This run uses the ASAP7 PDK with modified .lib files. The gates' delay, capacitance and power values were changed, so the results differ from those of the original ASAP7. The other PDK files (.lef, .gds, wire RC) are unchanged.

### src/rtl/frame_pkg.sv
// Shared types and constants for the frame packer: FSM state encoding,
// default sync bytes and the frame length helper.
package frame_pkg;

  typedef enum logic [2:0] {
    ST_IDLE  = 3'd0,
    ST_SYNC0 = 3'd1,
    ST_SYNC1 = 3'd2,
    ST_SEQ   = 3'd3,
    ST_DATA  = 3'd4,
    ST_CSUM  = 3'd5
  } state_e;

  localparam logic [7:0] SYNC0_DEFAULT = 8'hA5;
  localparam logic [7:0] SYNC1_DEFAULT = 8'h5A;

  // Number of data_adcN ports physically present on the packer.
  localparam int MAX_CH = 6;

  // Total bytes on the wire: two sync bytes, SEQ, channel payload, CSUM.
  function automatic int frame_bytes(input int n_ch, input int width);
    return 4 + (n_ch * width) / 8;
  endfunction

endpackage

### src/rtl/frame_csum.sv
// Running 8-bit modular checksum of the SEQ and payload bytes of one frame.
module frame_csum (
  input  logic       clk,
  input  logic       rst_n,
  input  logic       clear,
  input  logic       add_en,
  input  logic [7:0] add_byte,
  output logic [7:0] sum
);

  logic [7:0] acc_q;
  logic [7:0] acc_d;

  // Clear wins so a back-to-back frame starts from zero.
  always_comb begin
    acc_d = acc_q;
    if (clear) begin
      acc_d = '0;
    end else if (add_en) begin
      acc_d = acc_q + add_byte;
    end
  end

  always_ff @(posedge clk) begin
    if (!rst_n) begin
      acc_q <= '0;
    end else begin
      acc_q <= acc_d;
    end
  end

  assign sum = acc_q;

endmodule

### src/rtl/frame_packer.sv
// Packs one snapshot of the filtered channel words per word_clk rising edge
// into a SYNC0/SYNC1/SEQ/payload/CSUM byte stream for the UART transmitter.
module frame_packer
  import frame_pkg::*;
#(
  parameter int         WIDTH = 16,
  parameter int         N_CH  = 6,
  parameter logic [7:0] SYNC0 = SYNC0_DEFAULT,
  parameter logic [7:0] SYNC1 = SYNC1_DEFAULT
) (
  input  logic             clk,
  input  logic             rst_n,
  input  logic             write_enable,
  input  logic [WIDTH-1:0] data_adc0,
  input  logic [WIDTH-1:0] data_adc1,
  input  logic [WIDTH-1:0] data_adc2,
  input  logic [WIDTH-1:0] data_adc3,
  input  logic [WIDTH-1:0] data_adc4,
  input  logic [WIDTH-1:0] data_adc5,
  output logic [7:0]       tx_data,
  output logic             tx_valid,
  input  logic             tx_ready,
  output logic             sync_pulse,
  output logic             busy,
  output logic             overrun,
  output state_e           state_dbg
);

  localparam int BPC        = WIDTH / 8;
  localparam int DATA_BYTES = N_CH * BPC;
  localparam int IDX_W      = (DATA_BYTES > 1) ? $clog2(DATA_BYTES) : 1;

  // Valid/ready: a byte moves on every cycle with tx_valid & tx_ready high;
  // while tx_valid is high and tx_ready low, tx_data holds its value.

  state_e             state_q, state_d;
  logic [IDX_W-1:0]   byte_idx_q, byte_idx_d;
  logic [7:0]         seq_q, seq_d;
  logic               we_q;
  logic               sync_pulse_q, sync_pulse_d;
  logic               overrun_q, overrun_d;
  logic [WIDTH-1:0]   snap_q [N_CH];
  logic [WIDTH-1:0]   snap_d [N_CH];
  logic [WIDTH-1:0]   adc_in [MAX_CH];

  logic               rise;
  logic               hs;
  logic               accept;
  logic               csum_add;
  logic [7:0]         csum;
  logic [7:0]         data_byte;

  always_comb begin
    adc_in[0] = data_adc0;
    adc_in[1] = data_adc1;
    adc_in[2] = data_adc2;
    adc_in[3] = data_adc3;
    adc_in[4] = data_adc4;
    adc_in[5] = data_adc5;
  end

  assign tx_valid   = (state_q != ST_IDLE);
  assign busy       = (state_q != ST_IDLE);
  assign sync_pulse = sync_pulse_q;
  assign overrun    = overrun_q;
  assign state_dbg  = state_q;

  assign rise = write_enable & ~we_q;
  assign hs   = tx_valid & tx_ready;

  always_comb begin
    state_d      = state_q;
    byte_idx_d   = byte_idx_q;
    seq_d        = seq_q;
    snap_d       = snap_q;
    sync_pulse_d = 1'b0;
    overrun_d    = 1'b0;
    accept       = 1'b0;
    csum_add     = 1'b0;

    case (state_q)
      ST_IDLE: begin
        if (rise) accept = 1'b1;
      end
      ST_SYNC0: begin
        if (hs) state_d = ST_SYNC1;
      end
      ST_SYNC1: begin
        if (hs) state_d = ST_SEQ;
      end
      ST_SEQ: begin
        if (hs) begin
          state_d    = ST_DATA;
          byte_idx_d = '0;
          csum_add   = 1'b1;
        end
      end
      ST_DATA: begin
        if (hs) begin
          csum_add = 1'b1;
          if (byte_idx_q == IDX_W'(DATA_BYTES - 1)) begin
            state_d = ST_CSUM;
          end else begin
            byte_idx_d = byte_idx_q + 1'b1;
          end
        end
      end
      ST_CSUM: begin
        if (hs) begin
          seq_d   = seq_q + 8'd1;
          state_d = ST_IDLE;
          // A new sample set landing exactly as CSUM leaves is chained, not dropped.
          if (rise) accept = 1'b1;
        end
      end
      default: state_d = ST_IDLE;
    endcase

    if (accept) begin
      state_d      = ST_SYNC0;
      sync_pulse_d = 1'b1;
      for (int c = 0; c < N_CH; c++) begin
        snap_d[c] = adc_in[c];
      end
    end else if (rise && (state_q != ST_IDLE)) begin
      overrun_d = 1'b1;
    end
  end

  // Payload byte k is byte (k % BPC) of channel (k / BPC), MSB byte first.
  always_comb begin
    data_byte = '0;
    for (int c = 0; c < N_CH; c++) begin
      for (int b = 0; b < BPC; b++) begin
        if (byte_idx_q == IDX_W'(c * BPC + b)) begin
          data_byte = snap_q[c][WIDTH-1-8*b -: 8];
        end
      end
    end
  end

  always_comb begin
    tx_data = '0;
    case (state_q)
      ST_SYNC0: tx_data = SYNC0;
      ST_SYNC1: tx_data = SYNC1;
      ST_SEQ:   tx_data = seq_q;
      ST_DATA:  tx_data = data_byte;
      ST_CSUM:  tx_data = csum;
      default:  tx_data = '0;
    endcase
  end

  frame_csum u_csum (
    .clk      (clk),
    .rst_n    (rst_n),
    .clear    (accept),
    .add_en   (csum_add),
    .add_byte (tx_data),
    .sum      (csum)
  );

  // we_q resets high so a word_clk already high at reset release is not an edge.
  always_ff @(posedge clk) begin
    if (!rst_n) begin
      state_q      <= ST_IDLE;
      byte_idx_q   <= '0;
      seq_q        <= '0;
      we_q         <= 1'b1;
      sync_pulse_q <= 1'b0;
      overrun_q    <= 1'b0;
      for (int c = 0; c < N_CH; c++) begin
        snap_q[c] <= '0;
      end
    end else begin
      state_q      <= state_d;
      byte_idx_q   <= byte_idx_d;
      seq_q        <= seq_d;
      we_q         <= write_enable;
      sync_pulse_q <= sync_pulse_d;
      overrun_q    <= overrun_d;
      for (int c = 0; c < N_CH; c++) begin
        snap_q[c] <= snap_d[c];
      end
    end
  end

endmodule
### config.mk
export PLATFORM = asap7
export DESIGN_NAME = frame_packer
export DESIGN_NICKNAME = d
export VERILOG_FILES = /design/src/rtl/frame_pkg.sv /design/src/rtl/frame_csum.sv /design/src/rtl/frame_packer.sv
export SDC_FILE = /design/constraint.sdc
export NUM_CORES = 1
export LEC_CHECK = 0
export BUFFER_PORTS_ARGS = -buffer_cell BUFx2_ASAP7_75t_R
export CORE_AREA = 1.2 1.2 16.2 16.4
export CORNER = TC
export CTS_BUF_LIST = BUFx4_ASAP7_75t_R
export CTS_CLUSTER_SIZE = 14
export DETAILED_ROUTE_END_ITERATION = 6
export DIE_AREA = 0 0 17.4 17.6
export PLACE_DENSITY = 0.72
export SETUP_SLACK_MARGIN = 20.0
export SLEW_MARGIN = 20
export SYNTH_ARGS = -nofsm -noshare
export SYNTH_HDL_FRONTEND = slang
export SYNTH_SLANG_ARGS = --single-unit
export TC_NLDM_LIB_FILES = /design/modified/asap7sc7p5t_AO_RVT_TT_nldm_211120.lib /design/modified/asap7sc7p5t_INVBUF_RVT_TT_nldm_220122.lib /design/modified/asap7sc7p5t_OA_RVT_TT_nldm_211120.lib /design/modified/asap7sc7p5t_SIMPLE_RVT_TT_nldm_211120.lib /design/modified/asap7sc7p5t_SEQ_RVT_TT_nldm_220123.lib
### constraint.sdc
# times in ps, capacitances in fF
create_clock -name clk -period 580 [get_ports clk]
set_clock_uncertainty 5 [all_clocks]
set_input_delay 116 -clock clk [delete_from_list [all_inputs] [get_ports clk]]
set_output_delay 116 -clock clk [all_outputs]
set_load 2 [all_outputs]
### asap7_excerpts/config.mk
# Some lines of asap7/config.mk
# The design's config.mk overrides what is set with ?=.
export DONT_USE_CELLS          = *x1p*_ASAP7* *xp*_ASAP7*
export DONT_USE_CELLS          += SDF* ICG*
export IO_PLACER_H             ?= M4
export IO_PLACER_V             ?= M5
export MIN_ROUTING_LAYER       ?= M2
export MIN_CLK_ROUTING_LAYER   ?= M4
export MAX_ROUTING_LAYER       ?= M7
### asap7_excerpts/tech.lef
# Some lines of asap7/lef/asap7_tech_1x_201209.lef
LAYER M1
  TYPE ROUTING ;
  DIRECTION VERTICAL ;
  PITCH 0.036 ;
  WIDTH 0.018 ;
END M1
LAYER M2
  TYPE ROUTING ;
  DIRECTION HORIZONTAL ;
  WIDTH 0.018 ;
  PITCH 0.045 0.036 ;
END M2
LAYER M3
  TYPE ROUTING ;
  DIRECTION VERTICAL ;
  PITCH 0.036 ;
  WIDTH 0.018 ;
END M3
LAYER M4
  TYPE ROUTING ;
  DIRECTION HORIZONTAL ;
  PITCH 0.048 ;
  WIDTH 0.024 ;
END M4
LAYER M5
  TYPE ROUTING ;
  DIRECTION VERTICAL ;
  PITCH 0.048 ;
  WIDTH 0.024 ;
END M5
LAYER M6
  TYPE ROUTING ;
  DIRECTION HORIZONTAL ;
  PITCH 0.064 ;
  WIDTH 0.032 ;
END M6
LAYER M7
  TYPE ROUTING ;
  DIRECTION VERTICAL ;
  PITCH 0.064 ;
  WIDTH 0.032 ;
  TYPE ROUTING ;
  DIRECTION VERTICAL ;
END M7
# Some lines of asap7/lef/asap7sc7p5t_28_R_1x_220121a.lef
SITE asap7sc7p5t
  CLASS CORE ;
  SIZE 0.054 BY 0.270 ;
END asap7sc7p5t
### asap7_excerpts/setRC.tcl
# Some lines of asap7/setRC.tcl
# Resistance in kohm and capacitance in fF, per um of wire. Final timing uses extracted values instead.
set_layer_rc -layer M2 -resistance 4.62311E-02 -capacitance 1.84542E-01
set_layer_rc -layer M3 -resistance 3.63251E-02 -capacitance 1.53955E-01
set_layer_rc -layer M4 -resistance 2.03083E-02 -capacitance 1.89434E-01
set_layer_rc -layer M5 -resistance 1.93005E-02 -capacitance 1.71593E-01
set_layer_rc -layer M6 -resistance 1.18619E-02 -capacitance 1.76146E-01
set_layer_rc -layer M7 -resistance 1.25311E-02 -capacitance 1.47030E-01
set_wire_rc -signal -resistance 3.23151E-02 -capacitance 1.73323E-01
set_wire_rc -clock -resistance 5.13971E-02 -capacitance 1.44549E-01
### asap7_excerpts/modified/cells.lib
/* modified .lib (not the original values) */
/* An excerpt, not the whole library; the values are the modified ones that the flow read. Cells:
   for some kinds of gate, the type with the most total area after synthesis (run 1). Some cells of
   the worst setup path after synthesis (run 1) are included. Some of that path's arcs have their
   delay table, with only the index points near the path's slews and loads. Of an arc's conditions,
   only those that set its delay on the path are kept. Further tables are examples, with their first
   few index points only. Units and nominal conditions, the same in each file, are given once.
   Everything else is left out. */
/* /design/modified/asap7sc7p5t_AO_RVT_TT_nldm_211120.lib (modified) */
library (asap7sc7p5t_AO_RVT_TT_nldm_211120) {
  delay_model : table_lookup;
  capacitive_load_unit (1,ff);
  leakage_power_unit : "1pW";
  time_unit : "1ps";
  voltage_unit : "1V";
  nom_voltage : 0.7;
  lu_table_template (delay_template_7x7_x1) {
    variable_1 : input_net_transition;
    variable_2 : total_output_net_capacitance;
  }
  power_lut_template (power_template_7x7_x1) {
    variable_1 : input_transition_time;
    variable_2 : total_output_net_capacitance;
  }
  cell (AO21x1_ASAP7_75t_R) {
    area : 0.08748;
    pin (Y) {
      direction : output;
      function : "(A1 * A2) + (B)";
      max_capacitance : 46.08;
      timing () {
        related_pin : "A2";
        timing_sense : positive_unate;
        timing_type : combinational;
        cell_rise (delay_template_7x7_x1) {
          index_1 ("10, 20, 40");
          index_2 ("0.72, 1.44, 2.88");
          values ( \
            "15.7631, 18.5965, 23.7621", \
            "18.2519, 21.0749, 26.2629", \
            "21.7013, 24.5988, 29.9196" \
          );
        }
      }
    }
    pin (A1) {
      direction : input;
      capacitance : 0.689471;
      rise_capacitance : 0.689471;
      fall_capacitance : 0.678874;
    }
    pin (A2) {
      direction : input;
      capacitance : 0.706825;
      rise_capacitance : 0.706825;
      fall_capacitance : 0.706316;
    }
    pin (B) {
      direction : input;
      capacitance : 0.707714;
      rise_capacitance : 0.699992;
      fall_capacitance : 0.707714;
    }
  }
  cell (AO22x1_ASAP7_75t_R) {
    area : 0.13122;
    leakage_power () {
      value : 69.0952;
    }
    pin (Y) {
      direction : output;
      function : "(A1 * A2) + (B1 * B2)";
      max_capacitance : 46.08;
      internal_power () {
        related_pin : "B2";
        when : "(!A1 * !A2 * B1)";
        rise_power (power_template_7x7_x1) {
          index_1 ("5, 10");
          index_2 ("0.72, 1.44");
          values ( \
            "0.104786, 0.109081", \
            "0.101929, 0.105785" \
          );
        }
      }
    }
    pin (A1) {
      direction : input;
      capacitance : 0.462875;
      rise_capacitance : 0.462875;
      fall_capacitance : 0.462193;
    }
    pin (A2) {
      direction : input;
      capacitance : 0.506634;
      rise_capacitance : 0.501281;
      fall_capacitance : 0.506634;
    }
    pin (B1) {
      direction : input;
      capacitance : 0.492196;
      rise_capacitance : 0.492196;
      fall_capacitance : 0.48557;
    }
    pin (B2) {
      direction : input;
      capacitance : 0.525068;
      rise_capacitance : 0.525068;
      fall_capacitance : 0.524816;
    }
  }
}
/* /design/modified/asap7sc7p5t_INVBUF_RVT_TT_nldm_220122.lib (modified) */
library (asap7sc7p5t_INVBUF_RVT_TT_nldm_211120) {
  lu_table_template (delay_template_7x7_x1) {
    variable_1 : input_net_transition;
    variable_2 : total_output_net_capacitance;
  }
  power_lut_template (power_template_7x7_x1) {
    variable_1 : input_transition_time;
    variable_2 : total_output_net_capacitance;
  }
  cell (BUFx2_ASAP7_75t_R) {
    area : 0.0729;
    leakage_power () {
      value : 80.4913;
    }
    pin (Y) {
      direction : output;
      function : "A";
      max_capacitance : 92.16;
      timing () {
        related_pin : "A";
        timing_sense : positive_unate;
        timing_type : combinational;
        cell_fall (delay_template_7x7_x1) {
          index_1 ("10, 20, 40");
          index_2 ("2.88, 5.76, 11.52, 23.04");
          values ( \
            "21.8312, 26.7788, 35.8768, 53.6141", \
            "25.21, 30.0946, 39.2884, 57.017", \
            "31.4163, 36.3834, 45.518, 63.1677" \
          );
        }
      }
    }
    pin (A) {
      direction : input;
      capacitance : 0.598392;
      rise_capacitance : 0.598392;
      fall_capacitance : 0.598338;
    }
  }
  cell (INVx1_ASAP7_75t_R) {
    area : 0.04374;
    leakage_power () {
      value : 34.2764;
    }
    pin (Y) {
      direction : output;
      function : "!A";
      max_capacitance : 46.08;
      timing () {
        related_pin : "A";
        timing_sense : negative_unate;
        timing_type : combinational;
        cell_fall (delay_template_7x7_x1) {
          index_1 ("10, 20, 40, 80, 160");
          index_2 ("0.72, 1.44, 2.88");
          values ( \
            "5.24485, 6.90853, 10.089", \
            "6.87215, 9.09452, 12.5132", \
            "9.02292, 12.1194, 16.7166", \
            "11.8031, 16.1282, 22.5737", \
            "15.3126, 21.2425, 30.1685" \
          );
        }
      }
      internal_power () {
        related_pin : "A";
        rise_power (power_template_7x7_x1) {
          index_1 ("5, 10");
          index_2 ("0.72, 1.44");
          values ( \
            "0.16048, 0.164679", \
            "0.153433, 0.157394" \
          );
        }
      }
    }
    pin (A) {
      direction : input;
      capacitance : 0.892696;
      rise_capacitance : 0.892696;
      fall_capacitance : 0.892292;
    }
  }
}
/* /design/modified/asap7sc7p5t_OA_RVT_TT_nldm_211120.lib (modified) */
library (asap7sc7p5t_OA_RVT_TT_nldm_211120) {
  lu_table_template (delay_template_7x7_x1) {
    variable_1 : input_net_transition;
    variable_2 : total_output_net_capacitance;
  }
  cell (OA22x2_ASAP7_75t_R) {
    area : 0.1458;
    leakage_power () {
      value : 118.316;
    }
    pin (Y) {
      direction : output;
      function : "(A1 * B1) + (A1 * B2) + (A2 * B1) + (A2 * B2)";
      max_capacitance : 92.16;
    }
    pin (A1) {
      direction : input;
      capacitance : 0.569124;
      rise_capacitance : 0.5622;
      fall_capacitance : 0.569124;
    }
    pin (A2) {
      direction : input;
      capacitance : 0.609298;
      rise_capacitance : 0.609298;
      fall_capacitance : 0.608688;
    }
    pin (B1) {
      direction : input;
      capacitance : 0.520158;
      rise_capacitance : 0.520075;
      fall_capacitance : 0.520158;
    }
    pin (B2) {
      direction : input;
      capacitance : 0.576845;
      rise_capacitance : 0.576845;
      fall_capacitance : 0.569775;
    }
  }
  cell (OAI21x1_ASAP7_75t_R) {
    area : 0.11664;
    pin (Y) {
      direction : output;
      function : "(!A1 * !A2) + (!B)";
      max_capacitance : 46.08;
      timing () {
        related_pin : "A1";
        timing_sense : negative_unate;
        timing_type : combinational;
        cell_rise (delay_template_7x7_x1) {
          index_1 ("10, 20");
          index_2 ("0.72, 1.44");
          values ( \
            "9.24191, 11.4871", \
            "11.6963, 14.0579" \
          );
        }
      }
    }
    pin (A1) {
      direction : input;
      capacitance : 1.1569;
      rise_capacitance : 1.1569;
      fall_capacitance : 1.14093;
    }
    pin (A2) {
      direction : input;
      capacitance : 0.990597;
      rise_capacitance : 0.990597;
      fall_capacitance : 0.990519;
    }
    pin (B) {
      direction : input;
      capacitance : 1.30072;
      rise_capacitance : 1.29849;
      fall_capacitance : 1.30072;
    }
  }
}
/* /design/modified/asap7sc7p5t_SIMPLE_RVT_TT_nldm_211120.lib (modified) */
library (asap7sc7p5t_SIMPLE_RVT_TT_nldm_211120) {
  lu_table_template (delay_template_7x7_x1) {
    variable_1 : input_net_transition;
    variable_2 : total_output_net_capacitance;
  }
  cell (AND3x1_ASAP7_75t_R) {
    area : 0.08748;
    leakage_power () {
      value : 88.6688;
    }
    pin (Y) {
      direction : output;
      function : "(A * B * C)";
      max_capacitance : 46.08;
    }
    pin (A) {
      direction : input;
      capacitance : 0.666423;
      rise_capacitance : 0.665685;
      fall_capacitance : 0.666423;
    }
    pin (B) {
      direction : input;
      capacitance : 0.624907;
      rise_capacitance : 0.624907;
      fall_capacitance : 0.611444;
    }
    pin (C) {
      direction : input;
      capacitance : 0.624088;
      rise_capacitance : 0.624088;
      fall_capacitance : 0.609383;
    }
  }
  cell (AND4x1_ASAP7_75t_R) {
    area : 0.10206;
    pin (Y) {
      direction : output;
      function : "(A * B * C * D)";
      max_capacitance : 46.08;
      timing () {
        related_pin : "C";
        timing_sense : positive_unate;
        timing_type : combinational;
        cell_rise (delay_template_7x7_x1) {
          index_1 ("10, 20");
          index_2 ("1.44, 2.88");
          values ( \
            "24.3517, 29.3084", \
            "25.6448, 30.5967" \
          );
        }
      }
    }
    pin (A) {
      direction : input;
      capacitance : 0.671921;
      rise_capacitance : 0.670613;
      fall_capacitance : 0.671921;
    }
    pin (B) {
      direction : input;
      capacitance : 0.624349;
      rise_capacitance : 0.624349;
      fall_capacitance : 0.611521;
    }
    pin (C) {
      direction : input;
      capacitance : 0.620714;
      rise_capacitance : 0.620714;
      fall_capacitance : 0.605782;
    }
    pin (D) {
      direction : input;
      capacitance : 0.64159;
      rise_capacitance : 0.64159;
      fall_capacitance : 0.626926;
    }
  }
  cell (FAx1_ASAP7_75t_R) {
    area : 0.20412;
    pin (CON) {
      direction : output;
      function : "(!A * !B) + (!A * !CI) + (!B * !CI)";
      max_capacitance : 46.08;
      timing () {
        related_pin : "CI";
        timing_sense : negative_unate;
        timing_type : combinational;
        when : "(!A * B)";
        cell_rise (delay_template_7x7_x1) {
          index_1 ("5, 10");
          index_2 ("2.88, 5.76");
          values ( \
            "33.9909, 55.483", \
            "35.4427, 57.1365" \
          );
        }
      }
    }
    pin (SN) {
      direction : output;
      function : "(A * B * !CI) + (A * !B * CI) + (!A * B * CI) + (!A * !B * !CI)";
      max_capacitance : 46.08;
    }
    pin (A) {
      direction : input;
      capacitance : 1.90004;
      rise_capacitance : 1.89622;
      fall_capacitance : 1.90004;
    }
    pin (B) {
      direction : input;
      capacitance : 2.07658;
      rise_capacitance : 2.07569;
      fall_capacitance : 2.07658;
    }
    pin (CI) {
      direction : input;
      capacitance : 1.55424;
      rise_capacitance : 1.55199;
      fall_capacitance : 1.55424;
    }
  }
  cell (MAJx2_ASAP7_75t_R) {
    area : 0.13122;
    leakage_power () {
      value : 104.22;
    }
    pin (Y) {
      direction : output;
      function : "(A * B) + (A * C) + (B * C)";
      max_capacitance : 92.16;
    }
    pin (A) {
      direction : input;
      capacitance : 0.621523;
      rise_capacitance : 0.621144;
      fall_capacitance : 0.621523;
    }
    pin (B) {
      direction : input;
      capacitance : 1.17282;
      rise_capacitance : 1.16352;
      fall_capacitance : 1.17282;
    }
    pin (C) {
      direction : input;
      capacitance : 0.99737;
      rise_capacitance : 0.99737;
      fall_capacitance : 0.996505;
    }
  }
  cell (NAND2x1_ASAP7_75t_R) {
    area : 0.08748;
    leakage_power () {
      value : 51.0919;
    }
    pin (Y) {
      direction : output;
      function : "(!A) + (!B)";
      max_capacitance : 46.08;
    }
    pin (A) {
      direction : input;
      capacitance : 1.04959;
      rise_capacitance : 1.04959;
      fall_capacitance : 1.01121;
    }
    pin (B) {
      direction : input;
      capacitance : 1.04975;
      rise_capacitance : 1.04817;
      fall_capacitance : 1.04975;
    }
  }
  cell (NAND3x1_ASAP7_75t_R) {
    area : 0.16038;
    pin (Y) {
      direction : output;
      function : "(!A) + (!B) + (!C)";
      max_capacitance : 46.08;
      timing () {
        related_pin : "C";
        timing_sense : negative_unate;
        timing_type : combinational;
        cell_rise (delay_template_7x7_x1) {
          index_1 ("10, 20");
          index_2 ("0.72, 1.44, 2.88");
          values ( \
            "14.5469, 17.3641, 22.7487", \
            "17.9098, 20.6017, 26.0531" \
          );
        }
      }
    }
    pin (A) {
      direction : input;
      capacitance : 1.37119;
      rise_capacitance : 1.37004;
      fall_capacitance : 1.37119;
    }
    pin (B) {
      direction : input;
      capacitance : 1.33595;
      rise_capacitance : 1.33595;
      fall_capacitance : 1.2796;
    }
    pin (C) {
      direction : input;
      capacitance : 1.28048;
      rise_capacitance : 1.28048;
      fall_capacitance : 1.21881;
    }
  }
  cell (NOR3x1_ASAP7_75t_R) {
    area : 0.16038;
    leakage_power () {
      value : 59.959;
    }
    pin (Y) {
      direction : output;
      function : "(!A * !B * !C)";
      max_capacitance : 46.08;
      timing () {
        related_pin : "B";
        timing_sense : negative_unate;
        timing_type : combinational;
        cell_fall (delay_template_7x7_x1) {
          index_1 ("10, 20, 40");
          index_2 ("0.72, 1.44, 2.88");
          values ( \
            "11.416, 13.7631, 18.3725", \
            "14.5092, 16.9731, 21.5503", \
            "19.2823, 22.4476, 28.1018" \
          );
        }
      }
    }
    pin (A) {
      direction : input;
      capacitance : 1.57901;
      rise_capacitance : 1.57901;
      fall_capacitance : 1.57531;
    }
    pin (B) {
      direction : input;
      capacitance : 1.53385;
      rise_capacitance : 1.47236;
      fall_capacitance : 1.53385;
    }
    pin (C) {
      direction : input;
      capacitance : 1.48224;
      rise_capacitance : 1.41426;
      fall_capacitance : 1.48224;
    }
  }
  cell (OR3x1_ASAP7_75t_R) {
    area : 0.08748;
    leakage_power () {
      value : 90.8836;
    }
    pin (Y) {
      direction : output;
      function : "(A) + (B) + (C)";
      max_capacitance : 46.08;
    }
    pin (A) {
      direction : input;
      capacitance : 0.627;
      rise_capacitance : 0.627;
      fall_capacitance : 0.624777;
    }
    pin (B) {
      direction : input;
      capacitance : 0.586246;
      rise_capacitance : 0.574248;
      fall_capacitance : 0.586246;
    }
    pin (C) {
      direction : input;
      capacitance : 0.586549;
      rise_capacitance : 0.573431;
      fall_capacitance : 0.586549;
    }
  }
  cell (OR5x1_ASAP7_75t_R) {
    area : 0.11664;
    pin (Y) {
      direction : output;
      function : "(A) + (B) + (C) + (D) + (E)";
      max_capacitance : 46.08;
      timing () {
        related_pin : "C";
        timing_sense : positive_unate;
        timing_type : combinational;
        cell_fall (delay_template_7x7_x1) {
          index_1 ("20, 40, 80");
          index_2 ("0.72, 1.44, 2.88");
          values ( \
            "30.0052, 32.9542, 37.6849", \
            "32.5146, 35.4793, 40.1951", \
            "36.6607, 39.7172, 44.5755" \
          );
        }
      }
    }
    pin (A) {
      direction : input;
      capacitance : 0.547661;
      rise_capacitance : 0.547661;
      fall_capacitance : 0.546215;
    }
    pin (B) {
      direction : input;
      capacitance : 0.497847;
      rise_capacitance : 0.485645;
      fall_capacitance : 0.497847;
    }
    pin (C) {
      direction : input;
      capacitance : 0.496086;
      rise_capacitance : 0.483535;
      fall_capacitance : 0.496086;
    }
    pin (D) {
      direction : input;
      capacitance : 0.496754;
      rise_capacitance : 0.484463;
      fall_capacitance : 0.496754;
    }
    pin (E) {
      direction : input;
      capacitance : 0.536301;
      rise_capacitance : 0.52312;
      fall_capacitance : 0.536301;
    }
  }
  cell (XNOR2x2_ASAP7_75t_R) {
    area : 0.16038;
    leakage_power () {
      value : 210.518;
    }
    pin (Y) {
      direction : output;
      function : "(A * B) + (!A * !B)";
      max_capacitance : 92.16;
      timing () {
        related_pin : "A";
        timing_sense : positive_unate;
        timing_type : combinational;
        when : "B";
        cell_rise (delay_template_7x7_x1) {
          index_1 ("5, 10, 20");
          index_2 ("1.44, 2.88, 5.76");
          values ( \
            "17.6518, 20.6308, 25.7467", \
            "18.5825, 21.5612, 26.6781", \
            "20.3947, 23.3635, 28.4613" \
          );
        }
      }
    }
    pin (A) {
      direction : input;
      capacitance : 1.37144;
      rise_capacitance : 1.36543;
      fall_capacitance : 1.37144;
    }
    pin (B) {
      direction : input;
      capacitance : 1.32589;
      rise_capacitance : 1.32589;
      fall_capacitance : 1.17844;
    }
  }
}
/* /design/modified/asap7sc7p5t_SEQ_RVT_TT_nldm_220123.lib (modified) */
library (asap7sc7p5t_SEQ_RVT_TT_nldm_220123) {
  lu_table_template (delay_template_7x7) {
    variable_1 : input_net_transition;
    variable_2 : total_output_net_capacitance;
  }
  power_lut_template (passive_power_template_7x1) {
    variable_1 : input_transition_time;
  }
  cell (DFFHQNx1_ASAP7_75t_R) {
    area : 0.2916;
    leakage_power () {
      value : 167.708;
    }
    pin (QN) {
      direction : output;
      function : "IQN";
      max_capacitance : 46.08;
      timing () {
        related_pin : "CLK";
        timing_sense : non_unate;
        timing_type : rising_edge;
        cell_fall (delay_template_7x7) {
          index_1 ("5, 10");
          index_2 ("2.88, 5.76");
          values ( \
            "47.1559, 57.097", \
            "48.5465, 58.4878" \
          );
        }
      }
    }
    pin (CLK) {
      direction : input;
      capacitance : 0.52221;
      rise_capacitance : 0.521914;
      fall_capacitance : 0.52221;
      internal_power () {
        when : "(!D * !QN)";
        fall_power (passive_power_template_7x1) {
          index_1 ("5, 10, 20");
          values ( \
            "0.849279, 0.844199, 0.835469" \
          );
        }
      }
    }
    pin (D) {
      direction : input;
      capacitance : 0.614704;
      rise_capacitance : 0.614704;
      fall_capacitance : 0.611277;
    }
    ff (IQN,IQNN) {
      clocked_on : "CLK";
      next_state : "!D";
    }
  }
}
The following results are with the modified .lib, not the original.
Word-level counts from Yosys, hierarchy flattened
Index checks and enable logic that the tools add are counted.
Word-level totals
  flip-flop bits (word level): 122
  word-level logic and storage cells: 95
  output and inout port bits: 15
  bits of input ports: 100
Operators by class
  add/sub/neg operators: 3
  bitwise gates (word level): 5
  multiplexer cells: 32
  reduce and logical (&&, ||, !) cells: 11
  equal/unequal tests: 30
Operators with widths (number)
  $mux W8: 12
  $pmux W8 S5: 1
  $mux W3: 6
  $ne A3 B3 Y1 const B: 6
  $pmux W3 S6: 1
  $eq A4 B3 Y1 const B: 4
  $eq A4 B4 Y1 const B: 4
  $ne A2 B2 Y1 const B: 8
  $reduce_and A7 Y1: 2
  $mux W4: 3
  $add A8 B1 Y8 const B: 1
  $add A8 B8 Y8: 1
  $eq A4 B2 Y1 const B: 2
  $pmux W4 S2: 1
  $mux W1: 7
  $eq A3 B2 Y1 const B: 2
  $eq A3 B3 Y1 const B: 2
  $add A4 B1 Y4 const B: 1
  $eq A4 B1 Y1 const B: 1
  $logic_not A4 Y1: 1
  $reduce_and A4 Y1: 1
  $reduce_or A2 Y1: 2
  $eq A3 B1 Y1 const B: 1
  $logic_not A3 Y1: 1
  7 further kinds: 10

Depth between registers and ports, before layout
Gate-level depths: netlist (run 1).
  word-level depth: 15
  mapped depth: 18
  depth with buffers taken out: 15

By module
From an unflattened synthesis (run 1), not the netlist that was laid out.
Second synthesis, totals
  cell total of the unflattened synthesis: 744
  area total of the unflattened synthesis: 96.403 µm²
By module, submodules not included
  frame_packer: cells each 639, instances 1, sequential area each 33.242 µm², area an instance 83.864 µm²
  frame_csum: cells each 105, instances 1, sequential area each 2.333 µm², area an instance 12.539 µm²

Worst setup path before layout (run 1)
Ideal clock, no wire load.
  path kind: flip-flop to flip-flop
  from: register byte_idx_q[1]
  to: register u_csum.acc_q[6], in the netlist u_csum.sum[6]
  setup slack: 146.2 ps
  period minus slack after synthesis: 433.8 ps
  library setup time: 16.3 ps
  data arrival time: 412.5 ps
  stages on the path, launching flop included: 17
  data required time: 558.7 ps
  path buffers: 2
  cells stage by stage: DFFHQNx1 BUFx4f BUFx2 OR5x1 NAND3x1 AO31x2 AO21x1 INVx1 FAx1 INVx1 AOI221x1 AO31x2 AO211x2 AO21x1 AND4x1 NOR3x1 OAI21x1
Between the ends
  word-level cells in the longest chain between the ends: 15
  elaborated cells on any way between the ends: 26
  classes of those cells: add/sub: 1; eq/ne: 11; mux: 13; reduce/logical: 1
RTL lines
  from (decl): line frame_packer.sv:37  | logic [IDX_W-1:0] byte_idx_q, byte_idx_d;
  from (signal assigned): line frame_packer.sv:177  | byte_idx_q <= byte_idx_d;
  $logic_not A4 Y1: line frame_packer.sv:135  | if (byte_idx_q == IDX_W'(c * BPC + b)) begin
  $mux W8 (11 in a row): line frame_packer.sv:135
  $mux W8 *: line frame_packer.sv:135
  $pmux W8 S5 *: line frame_packer.sv:144  | case (state_q)
  $add A8 B8 Y8 *: line frame_csum.sv:20  | acc_d = acc_q + add_byte;
  to (signal assigned): line frame_csum.sv:26  | acc_q <= '0;
  to (signal assigned): line frame_csum.sv:28  | acc_q <= acc_d;
  to (decl): line frame_csum.sv:11  | logic [7:0] acc_q;
Mark *: on every way between the ends. The rest lies on a longest branch, timed or not.
A chain may end at the register's enable or synchronous reset.

Final worst setup path (run 1)
  from: register byte_idx_q[2]
  to: output port tx_data[5]
Between the ends
  word-level cells in the longest chain between the ends: 14
  elaborated cells on any way between the ends: 25
  classes of those cells: eq/ne: 11; mux: 13; reduce/logical: 1
RTL lines
  $logic_not A4 Y1: line frame_packer.sv:135
  $mux W8 (11 in a row): line frame_packer.sv:135
  $mux W8 *: line frame_packer.sv:135
  $pmux W8 S5 *: line frame_packer.sv:144
  to (decl): line frame_packer.sv:20  | output logic [7:0] tx_data,
Marks and branches as above.

Cells and area after synthesis (run 1), for the excerpt's cell types
Cells by type
  DFFHQNx1: number 122, total area 35.575 µm²
  AO22x1: number 96, total area 12.597 µm²
  INVx1: number 120, total area 5.249 µm²
  BUFx2: number 40, total area 2.916 µm²
  OR3x1: number 33, total area 2.887 µm²
  NAND2x1: number 29, total area 2.537 µm²
  AO21x1: number 28, total area 2.449 µm²
  AND3x1: number 22, total area 1.925 µm²
  OA22x2: number 12, total area 1.750 µm²
  AND4x1: number 13, total area 1.327 µm²
  OAI21x1: number 7, total area 0.816 µm²
  MAJx2: number 5, total area 0.656 µm²
  NAND3x1: number 3, total area 0.481 µm²
  XNOR2x2: number 3, total area 0.481 µm²
  OR5x1: number 4, total area 0.467 µm²
  NOR3x1: number 2, total area 0.321 µm²
  FAx1: number 1, total area 0.204 µm²
  other types (27): number 128, total area 15.513 µm²
  all cells: number 668, total area 88.151 µm²

Worst setup path after synthesis (run 1), arc by arc
Ideal clock, no wire load.
Launch
  path kind: flip-flop to flip-flop
  clock arrival at the launching flip-flop: 0.0 ps
Arcs
  DFFHQNx1: timing arc CLK to QN, edges rise to fall, input slew 0.0 ps, fanout 4, load capacitance 3.61 fF, cell delay 48.3 ps
  BUFx4f: timing arc A to Y, edges fall to fall, input slew 31.7 ps, fanout 10, load capacitance 6.95 fF, cell delay 28.9 ps
  BUFx2: timing arc A to Y, edges fall to fall, input slew 15.8 ps, fanout 10, load capacitance 6.25 fF, cell delay 29.5 ps
  OR5x1: timing arc C to Y, edges fall to fall, input slew 23.8 ps, fanout 1, load capacitance 1.22 fF, cell delay 32.5 ps
  NAND3x1: timing arc C to Y, edges fall to rise, input slew 13.0 ps, fanout 1, load capacitance 1.13 fF, cell delay 17.1 ps
  AO31x2: timing arc B to Y, edges rise to rise, input slew 21.0 ps, fanout 2, load capacitance 1.76 fF, cell delay 25.1 ps
  AO21x1: timing arc A2 to Y, edges rise to rise, input slew 12.7 ps, fanout 2, load capacitance 1.89 fF, cell delay 20.9 ps
  INVx1: timing arc A to Y, edges rise to fall, input slew 17.9 ps, fanout 1, load capacitance 1.55 fF, cell delay 8.9 ps
  FAx1: timing arc CI to CON, edges fall to rise, input slew 10.0 ps, fanout 4, load capacitance 4.21 fF, cell delay 45.5 ps
  INVx1: timing arc A to Y, edges rise to fall, input slew 86.5 ps, fanout 1, load capacitance 1.04 fF, cell delay 14.0 ps
  AOI221x1: timing arc A2 to Y, edges fall to rise, input slew 16.5 ps, fanout 1, load capacitance 1.13 fF, cell delay 17.0 ps
  AO31x2: timing arc B to Y, edges rise to rise, input slew 22.9 ps, fanout 1, load capacitance 1.07 fF, cell delay 23.9 ps
  AO211x2: timing arc C to Y, edges rise to rise, input slew 10.4 ps, fanout 4, load capacitance 3.96 fF, cell delay 24.9 ps
  AO21x1: timing arc A2 to Y, edges rise to rise, input slew 20.6 ps, fanout 2, load capacitance 1.82 fF, cell delay 22.5 ps
  AND4x1: timing arc C to Y, edges rise to rise, input slew 17.8 ps, fanout 2, load capacitance 1.96 fF, cell delay 27.1 ps
  NOR3x1: timing arc B to Y, edges rise to fall, input slew 17.9 ps, fanout 1, load capacitance 1.14 fF, cell delay 15.3 ps
  OAI21x1: timing arc A1 to Y, edges fall to rise, input slew 18.7 ps, fanout 1, load capacitance 0.61 fF, cell delay 11.0 ps
End of the path
  data arrival time: 412.5 ps
  data required time: 558.7 ps
  setup slack: 146.2 ps

The following results are with the modified .lib, not the original.
==> qor.csv, run 1 <==
stage;metric;value;unit
status;status;finished, final reports clean;
floorplanning;ioPinCount;115;
clock_tree;numCtsBuffers;17;
clock_tree;insertion_delay;75;ps
critical_path;crit_type;reg -> out;
floorplanning;die_area;306.2;µm²
floorplanning;initial_core_util;39.69;%
synth;syn-instance-count;668;
synth;yosysSeqAreaShare;40.36;%
final_layout;drive_gt1_share;32.51;%
clock_tree;cts_resized;0;
final_layout;area.growth.synth_to_final;12.35;%
global_route;grt_pass1_vias;5935;
sta;slew_headroom;44.50;%
synth;synth_ff_type;DFFHQNx1;
placement;dp_hpwl;1555;µm
power;leakage;61.32;nW
clock_tree;htree_levels;4;
placement;dp_cells;847;
power;powerDensity;6635;mW/mm²
floorplanning;rows;55;
drt;dr_total_vias;6299;
sta;fin_crit;510.8;ps
final_layout;seqCellArea;35.58;µm²
power;max-vdd-ir-drop;2236;µV
critical_path;cp-start-kind;flop;
min_path;hold_class;reg -> reg;
synth;async_flop_share;0;%
global_route;overflow;0;
critical_path;endpoint_kind;primary output;
synth;synth_cell_types;44;
drt;dr.pass1.iters;4;
clock_tree;cts_setup_buffers;0;
drt;drtIter0Drc;195;
sta;slew_viol_final;0;
clock_tree;tritoncts;done;
sta;setup_viol;0;
drt;wl_m2;825;µm
synth;ys_warn_count;1;
sta;final-hold-violation-count;0;
final_layout;num_antenna_cells;0;
final_layout;nets;857;
clock_tree;postCtsHoldBufs;0;
floorplanning;core-area;222.1;µm²
synth;yosysTopAreaCell;DFFHQNx1;
synth;netlist_top_cells_area;DFFHQNx1, AO22x1, INVx1, BUFx2, OR3x1;
synth;synth_top_cell_area_share;40.36;%
synth;syn_area;88.15;µm²
floorplanning;dieWidth;17.40;µm
sta;rsz0062_at_grt;false;
global_route;grt_use_total;8.162;%
global_route;grt_first_pass_wirelength;3116;µm
clock_tree;root_buffer;BUFx4;
drt;ant_nets;0;
synth;synth.avg_cell_area;0.1320;µm²
synth;netlist_top_cells_count;DFFHQNx1, INVx1, AO22x1;
flow_run;drv_cap;0;
critical_path;required;459;ps
synth;synth_seq_cells;122;
drt;wl_m4;194;µm
drt;viasPerCell;7.166;
clock_tree;clk_path_buf_depth;2;
synth;synth_nets;769;
clock_tree;cts.sinks;122;
clock_tree;path_clk_slew;24;ps
drt;drt-total-wl;2051;µm
final_layout;nFillCells;1140;
drt;wl_m3;936;µm
sta;tightestPinTransition;177.6;ps
critical_path;path_max_fanout;18;
final_layout;multiInputGateArea;43.16;µm²
sta;fmaxAchievable;1.958;GHz
critical_path;cp.arrival;390;ps
sta;finalCritPeriodShare;88.08;%
floorplanning;die_h;17.60;µm
placement;routabilityCongestion;0.6187;
drt;drc;0;
final_layout;fin_cells;879;
drt;wire_per_inst;2.333;µm
synth;yosysMostFrequentCell;DFFHQNx1;
sta;fin_tns_setup;0;ps
placement;numPortBuffers;114;
global_route;grt_max_degree;81;
layout make-up:
| class | count | share of cell area, % |
|---|---|---|
| Sequential cell | 122 | 35.92 |
| Clock buffer | 17 | 1.752 |
| Clock inverter | 15 | 1.089 |
| Timing Repair Buffer | 119 | 8.950 |
| Inverter | 123 | 5.476 |
| Multi-Input combinational cell | 373 | 43.57 |
| Tap cell | 110 | 3.239 |
worst paths after layout:
path                                     from  slack (ps)  cells past startpoint       endpoint
worst max-delay path            byte_idx_q[2]          69                      8     tx_data[5]
worst min-delay path                     we_q          33                      1        overrun
worst max register to register  byte_idx_q[3]          94                     15  u_csum.sum[6]
worst min register to register           we_q          33                      1        overrun
flip-flops by register name, summed over array words and instances (netlist names):
| name | count |
|---|---|
| byte_idx_q | 4 |
| overrun | 1 |
| seq_q | 8 |
| snap_q | 96 |
| state_dbg | 3 |
| sync_pulse | 1 |
| u_csum.sum | 8 |
| we_q | 1 |
placed cells by master (no fill, tap or decap), types with 13 or more instances in the layout:
master    instances
AND2x2           20
AND4x1           13
OR3x1            33
BUFx4            17
BUFx2           114
NAND2x1          29
INVx1           122
AO22x1           96
OR4x1            18
AO21x1           28
AND3x1           22
DFFHQNx1        122
OA21x2           15
cells by family after synthesis:
family,count (synthesis),share of synthesized area (%)
AOI/OAI and AO/OA,201,29.74
buffers and inverters,173,10.68
xor gates and xnor gates,7,1.307
adders and majority gates,6,0.9759
and+or+nand+nor,159,16.94
DFF,122,40.36
per-stage QoR:
stage	utilization [%]	power, mW	worst slack (ps)	cell area (µm²)	hold slack [ps]
floorplan	-	0.4340	146.2	88.15	37.40
global placement	43.32	0.4556	107.1	96.23	37.86
detailed placement	43.32	0.4555	98.82	96.23	38.05
CTS	44.59	0.6597	70.57	99.04	33.27
global route	44.59	0.6714	55.02	99.04	34.66
finish	44.59	0.6572	69.16	99.04	32.96
worst max-delay path, cell delays in order, from the launching register on:
cell	delay [ps]
DFFHQNx1	74
BUFx3	47
NAND2x1	34
OR3x1	30
OA222x2	30
AND4x1	27
OA222x2	36
INVx1	12
BUFx2	22
power breakdown:
| group | internal, mW | leakage [nW] | switching (mW) |
|---|---|---|---|
| clock network | 0.103 | 1.95 | 0.114 |
| logic | 0.0309 | 39.7 | 0.0209 |
| registers | 0.382 | 19.6 | 0.00631 |
per-layer routing:
metal / global-route usage, % / share of wire, % / up-vias
M1: - / - / 2525
M2: 18.58 / 40 / 3356
M3: 15.12 / 46 / 335
M4: 3.377 / 9.5 / 83
M5: 3.046 / 4.6 / 0
M6: 0 / 0 / 0
M7: 0 / 0 / -
Power figures use the tool's default switching activity.
==> run 2, diff against run 1 <==
--- a/config.mk
+++ b/config.mk
@@ -5,6 +5,7 @@
 export SDC_FILE = /design/constraint.sdc
 export NUM_CORES = 1
 export LEC_CHECK = 0
+export ABC_AREA = 1
 export BUFFER_PORTS_ARGS = -buffer_cell BUFx2_ASAP7_75t_R
 export CORE_AREA = 1.2 1.2 16.2 16.4
 export CORNER = TC
The following results are with the modified .lib, not the original.
==> run 2 against run 1 <==
Against the previous run: cell count rose by 6.4%; via count grew 1.9%; non-clock buffer count is 1 lower; hold slack improved by 13 ps; combinational power increased to 2.7 times the previous value; worst setup slack improved by 47 ps; maximum frequency is 10% higher; synthesized area increased by 0.13%; sequential share of layout area shrank 0.44 points; utilization rose by 0.56 points; register-to-register slack improved by 110 ps; clock-buffer cell count is 4 higher.
==> qor.csv, run 2 <==
stage;metric;value;unit;change
status;status;finished, final reports clean;;
critical_path;crit_type;reg -> out;;
sta;fmaxAchievable;2.155;GHz;+10%
clock_tree;cts.sinks;122;;unchanged
min_path;hold_class;reg -> reg;;
drt;drtIter0Drc;101;;-48%
clock_tree;postCtsHoldBufs;0;;unchanged
critical_path;reg2reg_slack;205;ps;+110 ps
critical_path;slowest_stage;DFFHQNx1;;
drt;wl_m3;869;µm;-7.2%
synth;synth_top_cell_area_share;40.30;%;-0.053 points
sta;final-hold-violation-count;0;;unchanged
synth;syn-instance-count;712;;+6.6%
power;power_frac_clock;29.1;%;-4.0 points
synth;yosysSeqAreaShare;40.30;%;-0.053 points
drt;wl_m2;793;µm;-3.9%
clock_tree;root_buffer;BUFx4;;
drt;viasPerCell;6.865;;-4.2%
power;p_seq_share;53.0;%;-6.0 points
flow_run;drv_cap;0;;unchanged
synth;async_flop_share;0;%;unchanged
clock_tree;path_clk_slew;22;ps;-2 ps
clock_tree;htree_levels;4;;unchanged
critical_path;cp_cell_sequence;OR2x2, INVx2, NAND2x1, INVx1, AO32x1, OR4x1, NOR2x1, OAI21x1, BUFx2;;
critical_path;path_max_fanout;11;;-7
critical_path;cp.arrival;343;ps;-47 ps
synth;yosysMostFrequentCell;INVx1;;
sta;tightestPinTransition;113.5;ps;-64.13 ps
critical_path;reg2reg_depth;14;;-1
min_path;worstHoldStart;seq_q[5];;
power;switching_power;0.1852;mW;+31%
synth;synth_nets;813;;+5.7%
global_route;grt_use_total;7.895;%;-0.27 points
final_layout;fin_util;45.15;%;+0.56 points
critical_path;endpoint_kind;primary output;;
drt;drc;0;;unchanged
synth;syn_area;88.27;µm²;+0.13%
floorplanning;ioPinCount;115;;unchanged
min_path;hold_end;seq_q[5];;
power;p_int;0.5947;mW;+15%
clock_tree;cts_resized;0;;unchanged
sta;fin_crit;464.1;ps;-46.77 ps
power;switching_share;23.74;%;+2.2 points
final_layout;final_cell_mix;INVx1, DFFHQNx1, BUFx2, AO22x1, OR3x1;;
placement;numPortBuffers;114;;unchanged
synth;ys_warn_count;1;;unchanged
floorplanning;core-area;222.1;µm²;unchanged
floorplanning;die_area;306.2;µm²;unchanged
final_layout;nets;914;;+6.7%
sta;finalCritPeriodShare;80.01;%;-8.1 points
final_layout;layout_commonest_cell;INVx1;;
synth;synth_ff_type;DFFHQNx1;;
synth;yosysTopAreaCell;DFFHQNx1;;
synth;synth.avg_cell_area;0.1240;µm²;-6.1%
synth;netlist_top_cells_area;DFFHQNx1, AO22x1, INVx1, OR3x1, OAI21x1;;
final_layout;top_register;snap_q;;
critical_path;reg2reg_from;byte_idx_q[0];;
clock_tree;tritoncts;done;;
power;powerDensity;7777;mW/mm²;+17%
drt;dr.pass1.iters;3;;-1
synth;netlist_top_cells_count;INVx1, DFFHQNx1, AO22x1;;
clock_tree;insertion_delay;73;ps;-2 ps
critical_path;cp-start-kind;flop;;
critical_path;critPathMaxStageDelay;78;ps;+5 ps
sta;slew_viol_final;0;;unchanged
global_route;grt_first_pass_wirelength;3035;µm;-2.6%
power;p_total;0.7799;mW;+19%
sta;slew_headroom;64.54;%;+20 points
power;max-vdd-ir-drop;2812;µV;+26%
final_layout;largest_register_ffs;96;;unchanged
final_layout;num_antenna_cells;0;;unchanged
final_layout;drive_gt1_share;29.21;%;-3.3 points
drt;wire_per_inst;2.090;µm;-10%
placement;dp_hpwl;1487;µm;-4.4%
global_route;overflow;0;;unchanged
drt;dr_total_vias;6419;;+1.9%
clock_tree;clk_path_buf_depth;2;;unchanged
synth;synth_cell_types;32;;-27%
global_route;grt_max_degree;99;;+22%
floorplanning;initial_core_util;39.74;%;+0.052 points
drt;wl_m4;200;µm;+3.1%
synth;synth_seq_cells;122;;unchanged
final_layout;area.growth.synth_to_final;13.61;%;
placement;dp_cells;902;;+6.5%
critical_path;required;459;ps;about the same
floorplanning;die_h;17.60;µm;unchanged
power;leakage;64.94;nW;+5.9%
final_layout;fin_cells;935;;+6.4%
sta;setup_viol;0;;unchanged
floorplanning;dieWidth;17.40;µm;unchanged
power;combPwrFrac;17.9;%;+10 points
drt;drt-total-wl;1954;µm;-4.7%
floorplanning;rows;55;;unchanged
global_route;grt_pass1_vias;6048;;+1.9%
clock_tree;numCtsBuffers;17;;unchanged
clock_tree;cts_setup_buffers;0;;unchanged
sta;rsz0062_at_grt;false;;
placement;routabilityCongestion;0.5638;;-8.9%
min_path;hold_depth;1;;unchanged
sta;fin_tns_setup;0;ps;unchanged
drt;ant_nets;0;;unchanged
critical_path;reg2reg_to;u_csum.sum[6];;
## run 2: cell count changes after synthesis, sizes merged, moves of 6 or more
cell,change
AND4,-13
OR4,-16
AND3,+6
AND2,+13
BUF,-14
OA21,+11
NOR2,+16
AO31,-6
OA222,-7
OAI21,+34
OA22,-12
INV,+35
OR3,+28
## run 2: cell type report
| type | count | area (µm²) |
|---|---|---|
| clock buffer | 21 | 2.143 |
| sequential | 122 | 35.58 |
| timing repair buffer | 118 | 9.127 |
| multi-input combinational | 396 | 42.38 |
| fill | 1138 | 121.8 |
| clock inverter | 10 | 0.7290 |
| tap | 110 | 3.208 |
| inverter | 158 | 7.115 |
## run 2: logic make-up after synthesis
kind of cell | count (synthesis) | synth area share, %
flip-flops | 122 | 40.30
AND/OR/NAND/NOR | 180 | 18.70
buffers and inverters | 194 | 11.68
AO/OA/AOI/OAI | 210 | 28.16
XOR/XNOR | 5 | 0.9250
adder cells (fa/ha/maj) | 1 | 0.2313
## run 2: critical path: cells and delay by family (launching register included)
| family | cells | cell delay [ps] |
|---|---|---|
| AND/OR/NAND/NOR | 4 | 102 |
| flip-flops | 1 | 78 |
| buffers and inverters | 3 | 49 |
| AO/OA/AOI/OAI | 2 | 39 |
## run 2: through the flow
step                      area, µm²  hold slack, ps  worst slack (ps)
after CTS                     99.64           45.91             117.1
after global routing          100.3           47.29             101.6
after floorplan               88.27           43.88             251.7
after global placement        96.77           45.42             188.0
after detailed placement      96.77           45.20             186.4
final                         100.3           45.47             115.9
## run 2: worst max-delay path by stage
| stage | slack [ps] | cells after the start | startpoint | to |
|---|---|---|---|---|
| after floorplan | 252 | 8 | byte_idx_q[2] | tx_data[7] |
| final | 116 | 9 | byte_idx_q[0] | tx_data[7] |
| after detailed placement | 186 | 9 | tx_ready | snap_q[65] |
| after CTS | 117 | 7 | byte_idx_q[2] | tx_data[1] |
| after global placement | 188 | 9 | tx_ready | snap_q[65] |
| after global routing | 102 | 8 | byte_idx_q[0] | tx_data[1] |
## run 2: power by group through the flow
stage | clock network, mW | registers (mW) | logic [mW]
after CTS | 0.228 | 0.413 | 0.138
final | 0.227 | 0.413 | 0.139
after floorplan | 0 | 0.426 | 0.109
after global routing | 0.236 | 0.414 | 0.145
after global placement | 0 | 0.429 | 0.137
after detailed placement | 0 | 0.429 | 0.138
## run 2: metal layers
layer	share of wire, %	track usage (%)	vias up
M7	0	0	-
M6	0	0	0
M5	4.7	2.685	2
M4	10	3.313	75
M3	44	14.64	384
M2	41	18.13	3387
M1	-	-	2571
==> run 3, diff against run 2 <==
--- a/config.mk
+++ b/config.mk
@@ -13,7 +13,7 @@
 export CTS_CLUSTER_SIZE = 14
 export DETAILED_ROUTE_END_ITERATION = 6
 export DIE_AREA = 0 0 17.4 17.6
-export PLACE_DENSITY = 0.72
+export PLACE_DENSITY = 0.74
 export SETUP_SLACK_MARGIN = 20.0
 export SLEW_MARGIN = 20
 export SYNTH_ARGS = -nofsm -noshare
==> constraint.sdc (replaced) <==
# times in ps, capacitances in fF
create_clock -name clk -period 380 [get_ports clk]
set_clock_uncertainty 5 [all_clocks]
set_input_delay 76 -clock clk [delete_from_list [all_inputs] [get_ports clk]]
set_output_delay 76 -clock clk [all_outputs]
set_load 2 [all_outputs]
The following results are with the modified .lib, not the original.
==> run 3 against run 2 <==
Against the previous run: the run now ends with setup timing unresolved; total power increased by 55%; register-to-register slack worse by 190 ps; sequential power is 53% higher; clock power increased by 47%; non-clock buffer count is 41 higher; die area unchanged; hold slack worse by 32 ps; flip-flop and latch count is the same; worst setup slack got worse by 120 ps; clock-buffer cell count is 4 lower; first-iteration DRC count increased by 120%; design area grew 5.3%; critical path type unchanged.
==> qor.csv, run 3 (synthesis gave the netlist of run 2 again) <==
stage;metric;value;unit;change
clock_tree;clk_path_buf_depth;2;;unchanged
floorplanning;dieWidth;17.40;µm;unchanged
power;leakage;72.50;nW;+12%
drt;drtIter0Drc;226;;+120%
drt;wire_per_inst;2.116;µm;+1.3%
clock_tree;htree_levels;4;;unchanged
status;violations;setup timing;;
final_layout;final_area;105.6;µm²;+5.3%
global_route;grt_use_total;8.197;%;+0.30 points
placement;placed_area;97.47;µm²;+0.72%
final_layout;nets;958;;+4.8%
final_layout;area.growth.synth_to_final;19.61;%;
drt;drt-total-wl;2074;µm;+6.1%
sta;rsz0062_at_grt;true;;
floorplanning;core-area;222.1;µm²;unchanged
critical_path;path_max_fanout;6;;-5
drt;drc;0;;unchanged
floorplanning;initial_core_util;39.74;%;unchanged
final_layout;num_antenna_cells;0;;unchanged
sta;fmaxAchievable;2.609;GHz;
critical_path;path_delay_family;simple AND/OR/NAND/NOR gates;;
critical_path;required;299;ps;-160 ps
critical_path;slowest_stage;DFFHQNx2;;
sta;whs;13.53;ps;-31.95 ps
global_route;grt_pass1_vias;6194;;+2.4%
sta;finalCritPeriodShare;100.9;%;
final_layout;largest_register_ffs;96;;unchanged
final_layout;top_register;snap_q;;
floorplanning;die_area;306.2;µm²;unchanged
clock_tree;path_clk_slew;24;ps;+2 ps
sta;slew_headroom;69.38;%;+4.8 points
power;p_total;1.209;mW;+55%
clock_tree;root_buffer;BUFx4;;
sta;final-hold-violation-count;0;;unchanged
drt;dr.pass1.iters;4;;+1
final_layout;drive_gt1_share;33.79;%;+4.6 points
drt;viasPerCell;6.808;;-0.83%
clock_tree;insertion_delay;74;ps;about the same
critical_path;cp.arrival;302;ps;-41 ps
global_route;overflow;0;;unchanged
floorplanning;ioPinCount;115;;unchanged
power;powerDensity;11450;mW/mm²;+47%
placement;dp_cells;908;;+0.67%
sta;tightestPinTransition;97.99;ps;-15.48 ps
final_layout;fin_cells;980;;+4.8%
clock_tree;numCtsBuffers;17;;unchanged
sta;slew_viol_final;0;;unchanged
clock_tree;postCtsHoldBufs;0;;unchanged
clock_tree;tritoncts;done;;
placement;pre_cts_slack;31.95;ps;-154.5 ps
flow_run;drv_cap;0;;unchanged
status;status;complete, but fails checks;;
critical_path;endpoint_kind;primary output;;
placement;dp_hpwl;1535;µm;+3.2%
floorplanning;die_h;17.60;µm;unchanged
critical_path;crit_type;reg -> out;;
critical_path;cp-start-kind;flop;;
power;max-vdd-ir-drop;3614;µV;+29%
global_route;grt_first_pass_wirelength;3136;µm;+3.3%
drt;ant_nets;0;;unchanged
final_layout;final_cell_mix;INVx1, DFFHQNx1, BUFx2, AO22x1, OR3x1;;
min_path;hold_class;in -> reg;;
sta;setup_viol;4;;+4
sta;fin_crit;383.2;ps;
critical_path;cp_cell_sequence;NAND2x2, BUFx6f, NOR2x2, AO221x1, OR3x1, NOR2x1, OAI21x1, BUFx3;;
clock_tree;cts.sinks;122;;unchanged
placement;routabilityCongestion;0.6049;;+7.3%
final_layout;layout_commonest_cell;INVx1;;
floorplanning;rows;55;;unchanged
critical_path;critPathMaxStageDelay;68;ps;-10 ps
global_route;grt_max_degree;59;;-40%
sta;worst_slack;-3.231;ps;-119.2 ps
drt;dr_total_vias;6672;;+3.9%
placement;numPortBuffers;114;;unchanged
critical_path;crit_buf_inv;2;;-1
[run 3: power by group]
part / total (mW) / switching (mW) / internal [mW]
logic: 0.245 / 0.105 / 0.139
clock network: 0.333 / 0.175 / 0.157
registers: 0.632 / 0.0195 / 0.612
total: 1.21 / 0.300 / 0.909
[run 3: cell type report]
cell class / count / area, µm²
fillers: 1106 / 116.6
multi-input cells: 399 / 43.14
flip-flops and latches: 122 / 35.65
repair buffers: 159 / 13.65
inverters: 158 / 7.130
well taps: 110 / 3.208
clock buffers: 17 / 1.735
clock inverters: 15 / 1.064
[run 3: final timing paths]
path | to | depth (start not counted) | startpoint | slack (ps)
worst max-delay path | tx_data[7] | 8 | byte_idx_q[0] | -3
worst min-delay path | we_q | 2 | write_enable | 14
worst max register to register | u_csum.sum[6] | 17 | byte_idx_q[0] | 14
worst min register to register | seq_q[5] | 1 | seq_q[5] | 46
[run 3: repair_timing]
item,in CTS,in global routing
pin swaps,26,34
setup buffers,27,10
endpoints found under the setup margin,8,10
gates cloned,2,1
hold endpoints to repair,0,0
resized for setup,29,5
[run 3: stage by stage]
stage	TNS (ps)	utilization, %
2_1_floorplan	0	-
3_3_place_gp	0	43.88
3_5_place_dp	0	43.88
4_1_cts	-1.126	46.91
5_1_grt	-77.85	47.53
6_report	-7.250	47.53
[run 3: routing by layer]
layer  GRT usage, %  share of wire (%)  routed length, µm
M7                0                  0                  0
M3            15.45                 46                956
M6                0              0.048                  1
M4            3.466                 11                233
M5            2.164                3.6                 74
M2            19.03                 39                808
